==> config.mk <==
export PLATFORM = asap7
export DESIGN_NAME = muldiv_sequencer
export DESIGN_NICKNAME = d
export VERILOG_FILES = /design/src/rtl/muldiv_pkg.sv /design/src/rtl/muldiv_signfix.sv /design/src/rtl/muldiv_sequencer.sv
export SDC_FILE = /design/constraint.sdc
export NUM_CORES = 1
export LEC_CHECK = 0
export BUFFER_PORTS_ARGS = -buffer_cell BUFx3_ASAP7_75t_R
export CAP_MARGIN = 20
export CORE_MARGIN = 0.5
export CORE_UTILIZATION = 30
export CORNER = BC
export CTS_CLUSTER_DIAMETER = 50
export DETAILED_ROUTE_END_ITERATION = 16
export PLACE_DENSITY_LB_ADDON = 0.05
export SETUP_SLACK_MARGIN = 10.0
export SLEW_MARGIN = 15
export SYNTH_ARGS = -nofsm -noshare
export SYNTH_HDL_FRONTEND = slang
export SYNTH_SLANG_ARGS = --single-unit
==> constraint.sdc <==
# times in ps, capacitances in fF
create_clock -name clk -period 950 [get_ports clk]
set_clock_uncertainty 20 [all_clocks]
set_input_delay 95 -clock clk [delete_from_list [all_inputs] [get_ports clk]]
set_output_delay 95 -clock clk [all_outputs]
set_load 0.5 [all_outputs]
==> src/rtl/muldiv_pkg.sv <==
// Shared types for the iterative RV32M multiply/divide sequencer.
package muldiv_pkg;

    typedef enum logic [2:0] {
        OP_MUL    = 3'b000,
        OP_MULH   = 3'b001,
        OP_MULHSU = 3'b010,
        OP_MULHU  = 3'b011,
        OP_DIV    = 3'b100,
        OP_DIVU   = 3'b101,
        OP_REM    = 3'b110,
        OP_REMU   = 3'b111
    } muldiv_op_t;

    typedef enum logic [1:0] {
        IDLE = 2'd0,
        CALC = 2'd1,
        FIX  = 2'd2,
        DONE = 2'd3
    } state_t;

    localparam int STEPS = 32;

endpackage

==> src/rtl/muldiv_signfix.sv <==
// Final sign correction and result selection applied in the FIX cycle.
module muldiv_signfix
    import muldiv_pkg::*;
#(
    parameter int WIDTH = 32
)
(
    input  muldiv_op_t         op,
    input  logic               neg,
    input  logic [2*WIDTH-1:0] acc,
    output logic [WIDTH-1:0]   result
);

    logic [2*WIDTH-1:0] prod;
    logic [WIDTH-1:0]   quo;
    logic [WIDTH-1:0]   rem;

    // acc holds the full product for multiplies, {remainder, quotient} for divides
    always_comb begin
        prod = neg ? -acc : acc;
        quo  = neg ? -acc[WIDTH-1:0] : acc[WIDTH-1:0];
        rem  = neg ? -acc[2*WIDTH-1:WIDTH] : acc[2*WIDTH-1:WIDTH];
        case (op)
            OP_MUL:                       result = prod[WIDTH-1:0];
            OP_MULH, OP_MULHSU, OP_MULHU: result = prod[2*WIDTH-1:WIDTH];
            OP_DIV, OP_DIVU:              result = quo;
            default:                      result = rem;
        endcase
    end

endmodule

==> src/rtl/muldiv_sequencer.sv <==
// Iterative RV32M multiply/divide unit: shift-add multiply, restoring divide, 32 steps.
//
// state | meaning
// IDLE  | waiting for start
// CALC  | one shift-add / trial-subtract step per cycle, counter runs down to 0
// FIX   | sign correction and result select, out is loaded on exit
// DONE  | done pulse, out valid, a new start may be accepted
module muldiv_sequencer
    import muldiv_pkg::*;
#(
    parameter int WIDTH = 32
)
(
    input  logic             clk,
    input  logic             reset,
    input  logic             start,
    input  logic [2:0]       op,
    input  logic [WIDTH-1:0] arg1,
    input  logic [WIDTH-1:0] arg2,
    input  logic             flush,
    output logic             busy,
    output logic             done,
    output logic [WIDTH-1:0] out
);

    localparam int CNT_W = $clog2(WIDTH);

    state_t             state;
    state_t             state_nxt;
    muldiv_op_t         op_in;
    muldiv_op_t         op_q;
    logic [CNT_W-1:0]   cnt;
    logic [2*WIDTH-1:0] acc;
    logic [2*WIDTH-1:0] acc_step;
    logic [WIDTH-1:0]   opnd;
    logic               neg_q;

    logic               accept;
    logic               is_mul_in;
    logic               sgn1;
    logic               sgn2;
    logic               neg_in;
    logic               fast_div0;
    logic               fast_ovf;
    logic [WIDTH-1:0]   mag1;
    logic [WIDTH-1:0]   mag2;
    logic [WIDTH-1:0]   fix_result;

    logic [WIDTH:0]     mul_sum;
    logic [WIDTH:0]     div_shift;
    logic [WIDTH:0]     div_diff;
    logic               div_borrow;

    assign op_in = muldiv_op_t'(op);

    always_comb begin
        is_mul_in = ~op[2];
        sgn1      = (op_in == OP_MULH) || (op_in == OP_MULHSU) ||
                    (op_in == OP_DIV)  || (op_in == OP_REM);
        sgn2      = (op_in == OP_MULH) || (op_in == OP_DIV) || (op_in == OP_REM);
        mag1      = (sgn1 && arg1[WIDTH-1]) ? -arg1 : arg1;
        mag2      = (sgn2 && arg2[WIDTH-1]) ? -arg2 : arg2;
        case (op_in)
            OP_MULH:   neg_in = arg1[WIDTH-1] ^ arg2[WIDTH-1];
            OP_MULHSU: neg_in = arg1[WIDTH-1];
            OP_DIV:    neg_in = arg1[WIDTH-1] ^ arg2[WIDTH-1];
            OP_REM:    neg_in = arg1[WIDTH-1];
            default:   neg_in = 1'b0;
        endcase
        fast_div0 = op[2] && (arg2 == '0);
        fast_ovf  = ((op_in == OP_DIV) || (op_in == OP_REM)) &&
                    (arg1 == {1'b1, {(WIDTH-1){1'b0}}}) && (&arg2);
    end

    // One datapath step: multiply adds into the high half then shifts right;
    // divide shifts the dividend MSB into the remainder and trial-subtracts.
    always_comb begin
        mul_sum    = {1'b0, acc[2*WIDTH-1:WIDTH]} + {1'b0, opnd};
        div_shift  = {acc[2*WIDTH-1:WIDTH], acc[WIDTH-1]};
        div_diff   = div_shift - {1'b0, opnd};
        div_borrow = div_shift < {1'b0, opnd};
        if (op_q[2]) begin
            acc_step = {(div_borrow ? div_shift[WIDTH-1:0] : div_diff[WIDTH-1:0]),
                        acc[WIDTH-2:0], ~div_borrow};
        end else if (acc[0]) begin
            acc_step = {mul_sum, acc[WIDTH-1:1]};
        end else begin
            acc_step = {1'b0, acc[2*WIDTH-1:1]};
        end
    end

    always_ff @(posedge clk) begin
        if (reset) begin
            state <= IDLE;
        end else begin
            state <= state_nxt;
        end
    end

    always_comb begin
        state_nxt = state;
        accept    = 1'b0;
        busy      = 1'b0;
        done      = 1'b0;
        case (state)
            IDLE: begin
                if (start && !flush) begin
                    accept    = 1'b1;
                    state_nxt = (fast_div0 || fast_ovf) ? FIX : CALC;
                end
            end
            CALC: begin
                busy = 1'b1;
                if (flush) begin
                    state_nxt = IDLE;
                end else if (cnt == '0) begin
                    state_nxt = FIX;
                end
            end
            FIX: begin
                busy      = 1'b1;
                state_nxt = flush ? IDLE : DONE;
            end
            DONE: begin
                // busy is already low here, so a back-to-back start is taken
                done      = 1'b1;
                state_nxt = IDLE;
                if (start && !flush) begin
                    accept    = 1'b1;
                    state_nxt = (fast_div0 || fast_ovf) ? FIX : CALC;
                end
            end
            default: state_nxt = IDLE;
        endcase
    end

    always_ff @(posedge clk) begin
        if (reset) begin
            op_q  <= OP_MUL;
            cnt   <= '0;
            acc   <= '0;
            opnd  <= '0;
            neg_q <= 1'b0;
            out   <= '0;
        end else begin
            if (accept) begin
                op_q <= op_in;
                cnt  <= CNT_W'(STEPS - 1);
                // Fast-path results are preloaded so FIX selects them unchanged
                if (fast_div0) begin
                    acc   <= {arg1, {WIDTH{1'b1}}};
                    opnd  <= '0;
                    neg_q <= 1'b0;
                end else if (fast_ovf) begin
                    acc   <= {{WIDTH{1'b0}}, arg1};
                    opnd  <= '0;
                    neg_q <= 1'b0;
                end else begin
                    acc   <= {{WIDTH{1'b0}}, (is_mul_in ? mag2 : mag1)};
                    opnd  <= is_mul_in ? mag1 : mag2;
                    neg_q <= neg_in;
                end
            end else if ((state == CALC) && !flush) begin
                acc <= acc_step;
                cnt <= cnt - CNT_W'(1);
            end
            if ((state == FIX) && !flush) begin
                out <= fix_result;
            end
        end
    end

    muldiv_signfix #(.WIDTH(WIDTH)) u_signfix (
        .op     (op_q),
        .neg    (neg_q),
        .acc    (acc),
        .result (fix_result)
    );

endmodule

* Word level (Yosys, flattened, before mapping)
Cells that the tools add are included.
** Word-level totals
- Register bits :: 139
- Output and inout bits :: 34
** Cells by class
- Add/sub/neg operators :: 8
- Order comparisons :: 1
- Eq/ne operators :: 15
- Mux-type cells :: 33
- Bitwise operators :: 2
- Reductions and logical operators :: 29
** Operators by type and width (number)
- 2-to-1 mux 64 bit :: 6
- 2-to-1 mux 32 bit :: 10
- negator 32 bit :: 4
- one-hot mux 32 bit (3 select lines) :: 1
- negator 64 bit :: 1
- adder 32 x 32 -> 33 bit :: 1
- less-than comparator 33 x 32 -> 1 bit :: 1
- equality test 32 bit, second input constant :: 1
- logical NOT 32 bit :: 1
- AND reduction 32 bit :: 1
- subtractor 32 bit :: 1
- equality test 3 bit, second input constant :: 4
- 2-to-1 mux 2 bit :: 6
- 2-to-1 mux 5 bit :: 2
- OR reduction 2 bit :: 5
- equality test 3 x 2 -> 1 bit, second input constant :: 3
- logical AND 1 bit :: 8
- one-hot mux 2 bit (4 select lines) :: 1
- logical OR 1 bit :: 7
- equality test 3 x 1 -> 1 bit, second input constant :: 2
- 2-to-1 mux 1 bit :: 6
- logical NOT 5 bit :: 1
- subtractor 5 x 1 -> 5 bit, second input constant :: 1
- equality test 2 bit, second input constant :: 2
- 12 further kinds :: 12

* Logic depth before layout (Yosys ltp)
Gate-level depths: netlist of the first run.
- Depth after elaboration :: 10
- Mapped depth :: 13
- Gate-level depth less buffers :: 12

* Cells and area by module
A second synthesis of the first run with hierarchy kept.
** Unflattened totals
- Cells, all modules :: 2351
- Area total of the unflattened synthesis :: 271.465 um^2
** Modules (own cells, without submodules)
- muldiv_sequencer :: instances 1, cells an instance 1909, area an instance 222.855 um^2
- muldiv_signfix :: instances 1, cells an instance 442, area an instance 48.610 um^2

* Worst setup path before layout of the first run
Ideal clock, no wire load.
- Path type :: input port to flip-flop
- Start point :: input arg2[4]
- End point :: register acc[26]
- Setup time :: 15.2 ps
- Data arrival time :: 362.7 ps
- Required time :: 914.8 ps
- Setup slack :: 552.1 ps
- Stages on the path :: 10
- Buffers on the path :: 0
- Path through :: OR5x1 OR5x1 OR3x1 OR3x1 OR4x1 OA21x2 XOR2x2 OR2x2 OA21x2 OA211x2
** On the way
- Word-level cells in the longest chain between the ends :: 6
** Ends and longest elaborated chain
- start, declared :: line muldiv_sequencer.sv:19 : input logic [WIDTH-1:0] arg2,
- negator 32 bit :: line muldiv_sequencer.sv:62 : mag2 = (sgn2 && arg2[WIDTH-1]) ? -arg2 : arg2;
- 2-to-1 mux 32 bit :: line muldiv_sequencer.sv:62
- 2-to-1 mux 32 bit :: line muldiv_sequencer.sv:159 : acc <= {{WIDTH{1'b0}}, (is_mul_in ? mag2 : mag1)};
- 2-to-1 mux 32 bit :: line muldiv_sequencer.sv:154 : end else if (fast_ovf) begin
- 2-to-1 mux 64 bit * :: line muldiv_sequencer.sv:150 : if (fast_div0) begin
- 2-to-1 mux 64 bit * :: line muldiv_sequencer.sv:146 : if (accept) begin
- end signal, assigned :: line muldiv_sequencer.sv:151 : acc <= {arg1, {WIDTH{1'b1}}};
- end signal, assigned :: line muldiv_sequencer.sv:155 : acc <= {{WIDTH{1'b0}}, arg1};
- end signal, assigned :: line muldiv_sequencer.sv:159
- end, declared :: line muldiv_sequencer.sv:33 : logic [2*WIDTH-1:0] acc;
Every way passes the cells marked *; elsewhere a longest branch is shown, timed or not.
A chain may end at the register's enable or synchronous reset.

* Worst setup path after layout of the first run
- Start point :: register acc[37]
- End point :: register acc[55]
** On the way
- Word-level cells in the longest chain between the ends :: 5
** Ends and longest elaborated chain
- adder 32 x 32 -> 33 bit (tied with other cells) :: line muldiv_sequencer.sv:78 : mul_sum = {1'b0, acc[2*WIDTH-1:WIDTH]} + {1'b0, opnd};
- 2-to-1 mux 64 bit or 2-to-1 mux 32 bit (tied branches) :: line muldiv_sequencer.sv:85, muldiv_sequencer.sv:83
- 2-to-1 mux 64 bit * :: line muldiv_sequencer.sv:82 : if (op_q[2]) begin
- 2-to-1 mux 64 bit * :: line muldiv_sequencer.sv:163 : end else if ((state == CALC) && !flush) begin
- 2-to-1 mux 64 bit * :: line muldiv_sequencer.sv:146
Every way passes the cells marked *; elsewhere a longest branch is shown, timed or not. The select of a mux whose other input is x is not followed.

==> impl_metrics.yaml, run 1 <==
power_and_ir_drop:
  pwr-share-clk_pct: 29.5
  power.internal_mw: 0.734
  seq_power_share_pct: 24.8
  power_density_nw_per_um2: 4060
  leakagePower_nw: 206
  p_switching_mw: 0.417
  power_frac_comb_pct: 45.7
  switching_share_pct: 36.2
  ir_worst_vdd_uv: 1830
drt:
  finalWirelength_um: 10300
  routed_via_density: 9.01
  drt_iter0_drc: 673
  wl_m2_um: 4480
  wl_m4_um: 705
  num_vias: 23000
  post_drt_wl_per_cell_um: 4.04
  m3_wirelength_um: 5010
  drc: 0
  drtPass1Iterations: 4
  top_layer_used: "M5"
  final_antenna_net_count: 0
clock_network:
  insertion_delay_ps: 67
  cts-root-buf: "BUFx8"
  cts_hold_buf: 0
  clkSinkCount: 139
  cts_made_buffers: 17
  cts_setup_buffers: 0
  cts_resized: 0
  ctsHtreeMaxLevel: 4
  cts_tree: "done"
  clkTransAtPathRegs_ps: 10
  cts_max_path_buffers: 2
min_path:
  hold_path_class: "register to register"
  timing.hold.worst.start: "out[25]$_SDFFE_PP0P_"
  min_to: "out[25]$_SDFFE_PP0P_"
  hold_depth: 1
sta:
  clock.fmax_ghz: 2.21
  slew_viol_final: 0
  grt_setup_unrepaired: "no"
  tightest_slew_ps: 215
  fin_crit_ps: 453
  fin_tns_setup_ps: 0
  timing_hold_violations_final: 0
  finalSetupViolations: 0
  maxSlewHeadroom_pct: 32.8
  min_period_over_period_pct: 47.7
  timing.hold.ws_ps: 20.7
logic_synthesis:
  synth_top_area_share_pct: 14.9
  syn-num-nets: 2405
  synth.most_common_cell: "AO21x1"
  seq_area_frac_synth_pct: 14.9
  yosys.area.top_type: "DFFHQNx1"
  netlist_area_sq_um: 272
  synthTopCellsByArea: "DFFHQNx1, XNOR2x2, AO21x1, AND2x2, OA21x2"
  ys_ff_latch: 139
  syn_avg_cell_area_sq_um: 0.117
  yosys_most_used_dff: "DFFHQNx1"
  yosys-top-cells-count: "AO21x1, XNOR2x2, AND2x2, BUFx2, OA21x2"
  ys_warn_count: 1
  synth_cells: 2332
  yosysUniqueCellTypes: 43
  synthArstFlopShare_pct: 0
global_routing:
  grt_max_degree: 75
  grt_pass1_wl_um: 14000
  grt.overflow.total: 0
  grt_use_total_pct: 12.5
  grt_pass1_vias: 19200
floorplan:
  initial_core_util_pct: 30.2
  io_pins: 105
  die-area_sq_um: 968
  rows: 111
  die_h_um: 31.1
  dieWidth_um: 31.1
  core_sq_um: 900
layout:
  drive_gt1_share_pct: 44.6
  area_growth_pct: 4.26
  layout.nets: 2339
  antenna_cells: 0
critical_path:
  reg2reg_depth: 10
  r2r_setup_slack_ps: 497
  start_kind: "register"
  crit_arrival_ps: 493
  critical_path_peak_fanout: 35
  rr_startpoint: "acc[37]$_SDFFE_PP0P_"
  critical_path_class: "register to register"
  crit_required_ps: 990
  end_kind: "register"
  reg2reg_to: "acc[55]$_SDFFE_PP0P_"
placed_design:
  io_buffers: 104
  place_hpwl_um: 8020
  finalWeightedCongestion: 0.600
outcome:
  status: "finished clean"
job:
  maxCapViolations: 0
-- cell usage in the layout, fill, tap and decap left out, types with 4 or more instances in the layout --
cell,instances
OA222x2,7
AOI22x1,10
MAJx2,29
DFFHQNx1,137
AO211x2,6
NAND2x1,111
AND2x2,201
AND3x1,108
OR5x1,9
OAI22x1,7
AO31x2,13
AO32x1,29
OR4x1,27
AOI21x1,24
AO221x1,60
NOR2x1,84
OR3x1,71
OA211x2,95
AND5x1,12
AO222x2,4
AOI211x1,43
OA22x2,13
BUFx16f,16
INVx5,6
AO21x1,247
INVx1,129
OA21x2,141
XNOR2x2,216
AO22x1,14
OR2x2,59
OA31x2,5
OAI21x1,54
XOR2x2,69
AND4x1,67
BUFx3,115
NAND3x1,12
-- how the worst max path moves through the flow --
stage                                 to                  start  slack [ps]  cells after the start
floorplan           acc[26]$_SDFFE_PP0P_                arg2[4]         552                     10
global placement    acc[18]$_SDFFE_PP0P_                  op[2]         466                      8
detailed placement  acc[22]$_SDFFE_PP0P_                  op[2]         463                      8
CTS                 acc[55]$_SDFFE_PP0P_   acc[37]$_SDFFE_PP0P_         491                     10
global route        acc[18]$_SDFFE_PP0P_  state[0]$_SDFFE_PP0P_         484                      8
finish              acc[55]$_SDFFE_PP0P_   acc[37]$_SDFFE_PP0P_         497                     10
-- kinds of logic after synthesis --
logic type	Yosys count	share of synthesized area, %
compound gates	777	33.3
buf+inv	332	7.54
simple gates	768	25.9
fa+ha+maj	31	1.55
xor+xnor	285	16.8
flops	139	14.9
-- worst max-delay path: stages (launching register included) --
cell and delay (ps):
DFFHQNx1 92, XNOR2x2 40, AND4x1 21, OA31x2 23, NOR2x1 19, OAI22x1 30
AO211x2 72, AND5x1 44, XNOR2x2 27, OA211x2 22, AO32x1 23
-- power groups by stage --
| stage | clock network (mW) | registers (mW) | logic, mW |
|---|---|---|---|
| final | 0.340 | 0.286 | 0.526 |
| after global routing | 0.352 | 0.287 | 0.544 |
| after CTS | 0.344 | 0.285 | 0.524 |
| after detailed placement | 0 | 0.292 | 0.523 |
| after global placement | 0 | 0.292 | 0.523 |
| after floorplan | 0 | 0.256 | 0.474 |
-- final cells by class --
| type | instances | area (sq um) |
|---|---|---|
| fillers | 4349 | 616 |
| multi-input cells | 1861 | 211 |
| inverters | 130 | 5.70 |
| well taps | 278 | 8.11 |
| flip-flops and latches | 139 | 40.6 |
| clock buffers | 23 | 7.00 |
| repair buffers | 117 | 10.4 |
| clock inverters | 9 | 0.831 |
-- state kept, by name, indices dropped and copies added (netlist names) --
| register | count |
|---|---|
| opnd | 32 |
| neg_q | 1 |
| out | 32 |
| acc | 64 |
| cnt | 5 |
| state | 2 |
| op_q | 3 |
-- routing by layer --
metal	global-route usage, %	vias to the layer above
M1	-	8223
M6	0	0
M2	30.9	13600
M3	25.3	1167
M4	2.78	93
M5	1.53	0
M7	0	-
-- through the flow --
stage	total power [mW]	cell area [sq um]	std cells	worst slack [ps]	util, %
5_1_grt	1.18	284	2557	484	31.5
4_1_cts	1.15	284	2557	491	31.5
6_report	1.15	284	2557	497	31.5
3_3_place_gp	0.815	276	2524	466	30.6
3_5_place_dp	0.814	276	2525	463	30.6
2_1_floorplan	0.730	272	2332	552	-
No activity file was read; power rests on OpenSTA's default activity.
==> inputs of run 2 (changes only) <==
ABC_AREA = 1   (was default)
clock period = 390 ps   (was 950 ps; I/O delays follow)
==> impl_metrics.yaml, run 2 <==
power_and_ir_drop:
  power_density_nw_per_um2: 14100
  leakagePower_nw: 222
  ir_worst_vdd_uv: 7170
critical_path:
  r2r_setup_slack_ps: 24
  critical_path_class: "register to register"
  end_kind: "register"
  crit_arrival_ps: 398
  critical_path_peak_fanout: 45
  crit_required_ps: 422
  start_kind: "register"
placed_design:
  place_hpwl_um: 9760
  finalWeightedCongestion: 0.608
  io_buffers: 104
  place_inst: 3117
  pre_cts_slack_ps: 34.2
clock_network:
  cts_resized: 0
  cts_tree: "done"
  clkSinkCount: 139
  clkTransAtPathRegs_ps: 13
  insertion_delay_ps: 68
  ctsHtreeMaxLevel: 4
  cts_max_path_buffers: 2
  cts_made_buffers: 17
  cts_hold_buf: 68
  cts_setup_buffers: 0
  cts-root-buf: "BUFx8"
drt:
  num_vias: 25900
  drc: 0
  drtPass1Iterations: 4
  m3_wirelength_um: 5740
  drt_iter0_drc: 327
  post_drt_wl_per_cell_um: 3.64
  finalWirelength_um: 11700
  wl_m2_um: 5050
  top_layer_used: "M5"
  routed_via_density: 8.05
  wl_m4_um: 686
  final_antenna_net_count: 0
layout:
  final_util_pct: 32.8
  mostFrequentLayoutCells: "NAND2x1, INVx1, NOR2x1"
  antenna_cells: 0
  drive_gt1_share_pct: 27.0
  largest_reg_flops: 64
  final_common_cell: "NAND2x1"
  top_regs: "acc x64, opnd x32, out x32"
  layout.nets: 2985
  area_growth_pct: 8.94
  instances_no_fill: 3218
  top_register: "acc"
logic_synthesis:
  synth_cells: 2809
  synthTopCellsByArea: "DFFHQNx1, AOI21x1, NAND2x1, NOR2x1, OAI21x1"
  syn_avg_cell_area_sq_um: 0.107
  synthArstFlopShare_pct: 0
  synth_top_area_share_pct: 13.5
  ys_ff_latch: 139
  seq_area_frac_synth_pct: 13.5
  ys_warn_count: 1
  yosys-top-cells-count: "NAND2x1, INVx1, NOR2x1, AOI21x1, AO21x1"
  yosys_most_used_dff: "DFFHQNx1"
  synth.most_common_cell: "NAND2x1"
  yosysUniqueCellTypes: 40
  yosys.area.top_type: "DFFHQNx1"
  netlist_area_sq_um: 300
  syn-num-nets: 2882
sta:
  finalSetupViolations: 0
  timing_hold_violations_final: 0
  fin_crit_ps: 366
  clock.fmax_ghz: 2.73
  slew_viol_final: 0
  tightest_slew_ps: 147
  setup_slack_ps: 24.3
  fin_tns_setup_ps: 0
  grt_setup_unrepaired: "no"
  maxSlewHeadroom_pct: 53.9
  min_period_over_period_pct: 93.8
global_routing:
  grt_pass1_wl_um: 16100
  grt.overflow.total: 0
  grt_use_total_pct: 13.0
  grt_max_degree: 55
  grt_pass1_vias: 22800
floorplan:
  die-area_sq_um: 1070
  initial_core_util_pct: 30.1
  dieWidth_um: 32.6
  die_h_um: 32.6
  core_sq_um: 998
  rows: 117
  io_pins: 105
min_path:
  hold_path_class: "primary input to register"
job:
  maxCapViolations: 0
outcome:
  status: "finished clean"
==> run 2: changes by cell type after synthesis, moves of 39 or more <==
cell and change:
AND2x2 -74, AO221x1 -58, AOI21x1 +264, BUFx2 -51, INVx1 +192, NAND2x1 +215, NOR2x1 +214, OA211x2 -85
OA21x2 -39, OAI21x1 +165, OR2x2 -48, OR3x1 -68, XNOR2x2 -171, XOR2x2 +85
==> run 2: per-stage QoR <==
stage	area, sq um	power [mW]	hold WS [ps]
final	327	4.60	1.19
after CTS	327	4.61	0.0567
after global routing	327	4.75	0.298
after detailed placement	312	3.73	24.8
after global placement	312	3.74	24.0
after floorplan	300	3.26	15.1
==> run 2: per-layer routing <==
layer  vias up  global-route usage (%)
M1        9499                       -
M3        1204                    26.8
M2       15100                    31.3
M4         129                    2.77
M7           -                       0
M6           0                       0
M5           0                    2.08
==> run 2: final cells by class <==
class,count,area [sq um]
Tap cell,293,8.54
Fill cell,5150,671
Inverter,340,15.1
Clock buffer,20,6.42
Sequential cell,139,40.5
Multi-Input combinational cell,2154,231
Timing Repair Buffer,260,22.3
Clock inverter,12,3.16
==> run 2: path summary, 6_finish.rpt <==
check	from	endpoint	cells past startpoint
setup / recovery	acc[41]$_SDFFE_PP0P_	acc[61]$_SDFFE_PP0P_	13
setup reg to reg	acc[41]$_SDFFE_PP0P_	acc[61]$_SDFFE_PP0P_	13
hold reg to reg	out[2]$_SDFFE_PP0P_	out[2]$_SDFFE_PP0P_	1
hold / removal	arg1[6]	acc[38]$_SDFFE_PP0P_	5
==> run 2: cell families (layout without fill, tap and decap cells) <==
family	count (synthesis)	count (layout)	share of synthesized area, %
compound gates	991	991	36.6
xor+xnor	200	200	10.7
fa+ha+maj	13	13	0.617
buf+inv	516	632	9.60
flops	139	139	13.5
simple gates	950	950	29.0
==> run 2: report_power, final <==
group          internal [mW]  total (mW)  leakage (nW)  switching (mW)
sequential             0.648       0.773          22.8           0.125
clock                  0.512       0.859          7.85           0.347
combinational           1.17        2.97           191            1.81
==> run 2: worst max-delay path: stages, from the launching register on <==
cell	delay (ps)
DFFHQNx1	74
INVx2	31
NAND2x1	24
AOI21x1	16
AOI21x1	19
OAI21x1	12
INVx1	11
OAI21x1	12
AOI21x1	16
BUFx6f	32
NOR3x1	28
OAI21x1	14
OAI21x1	11
AOI21x1	10
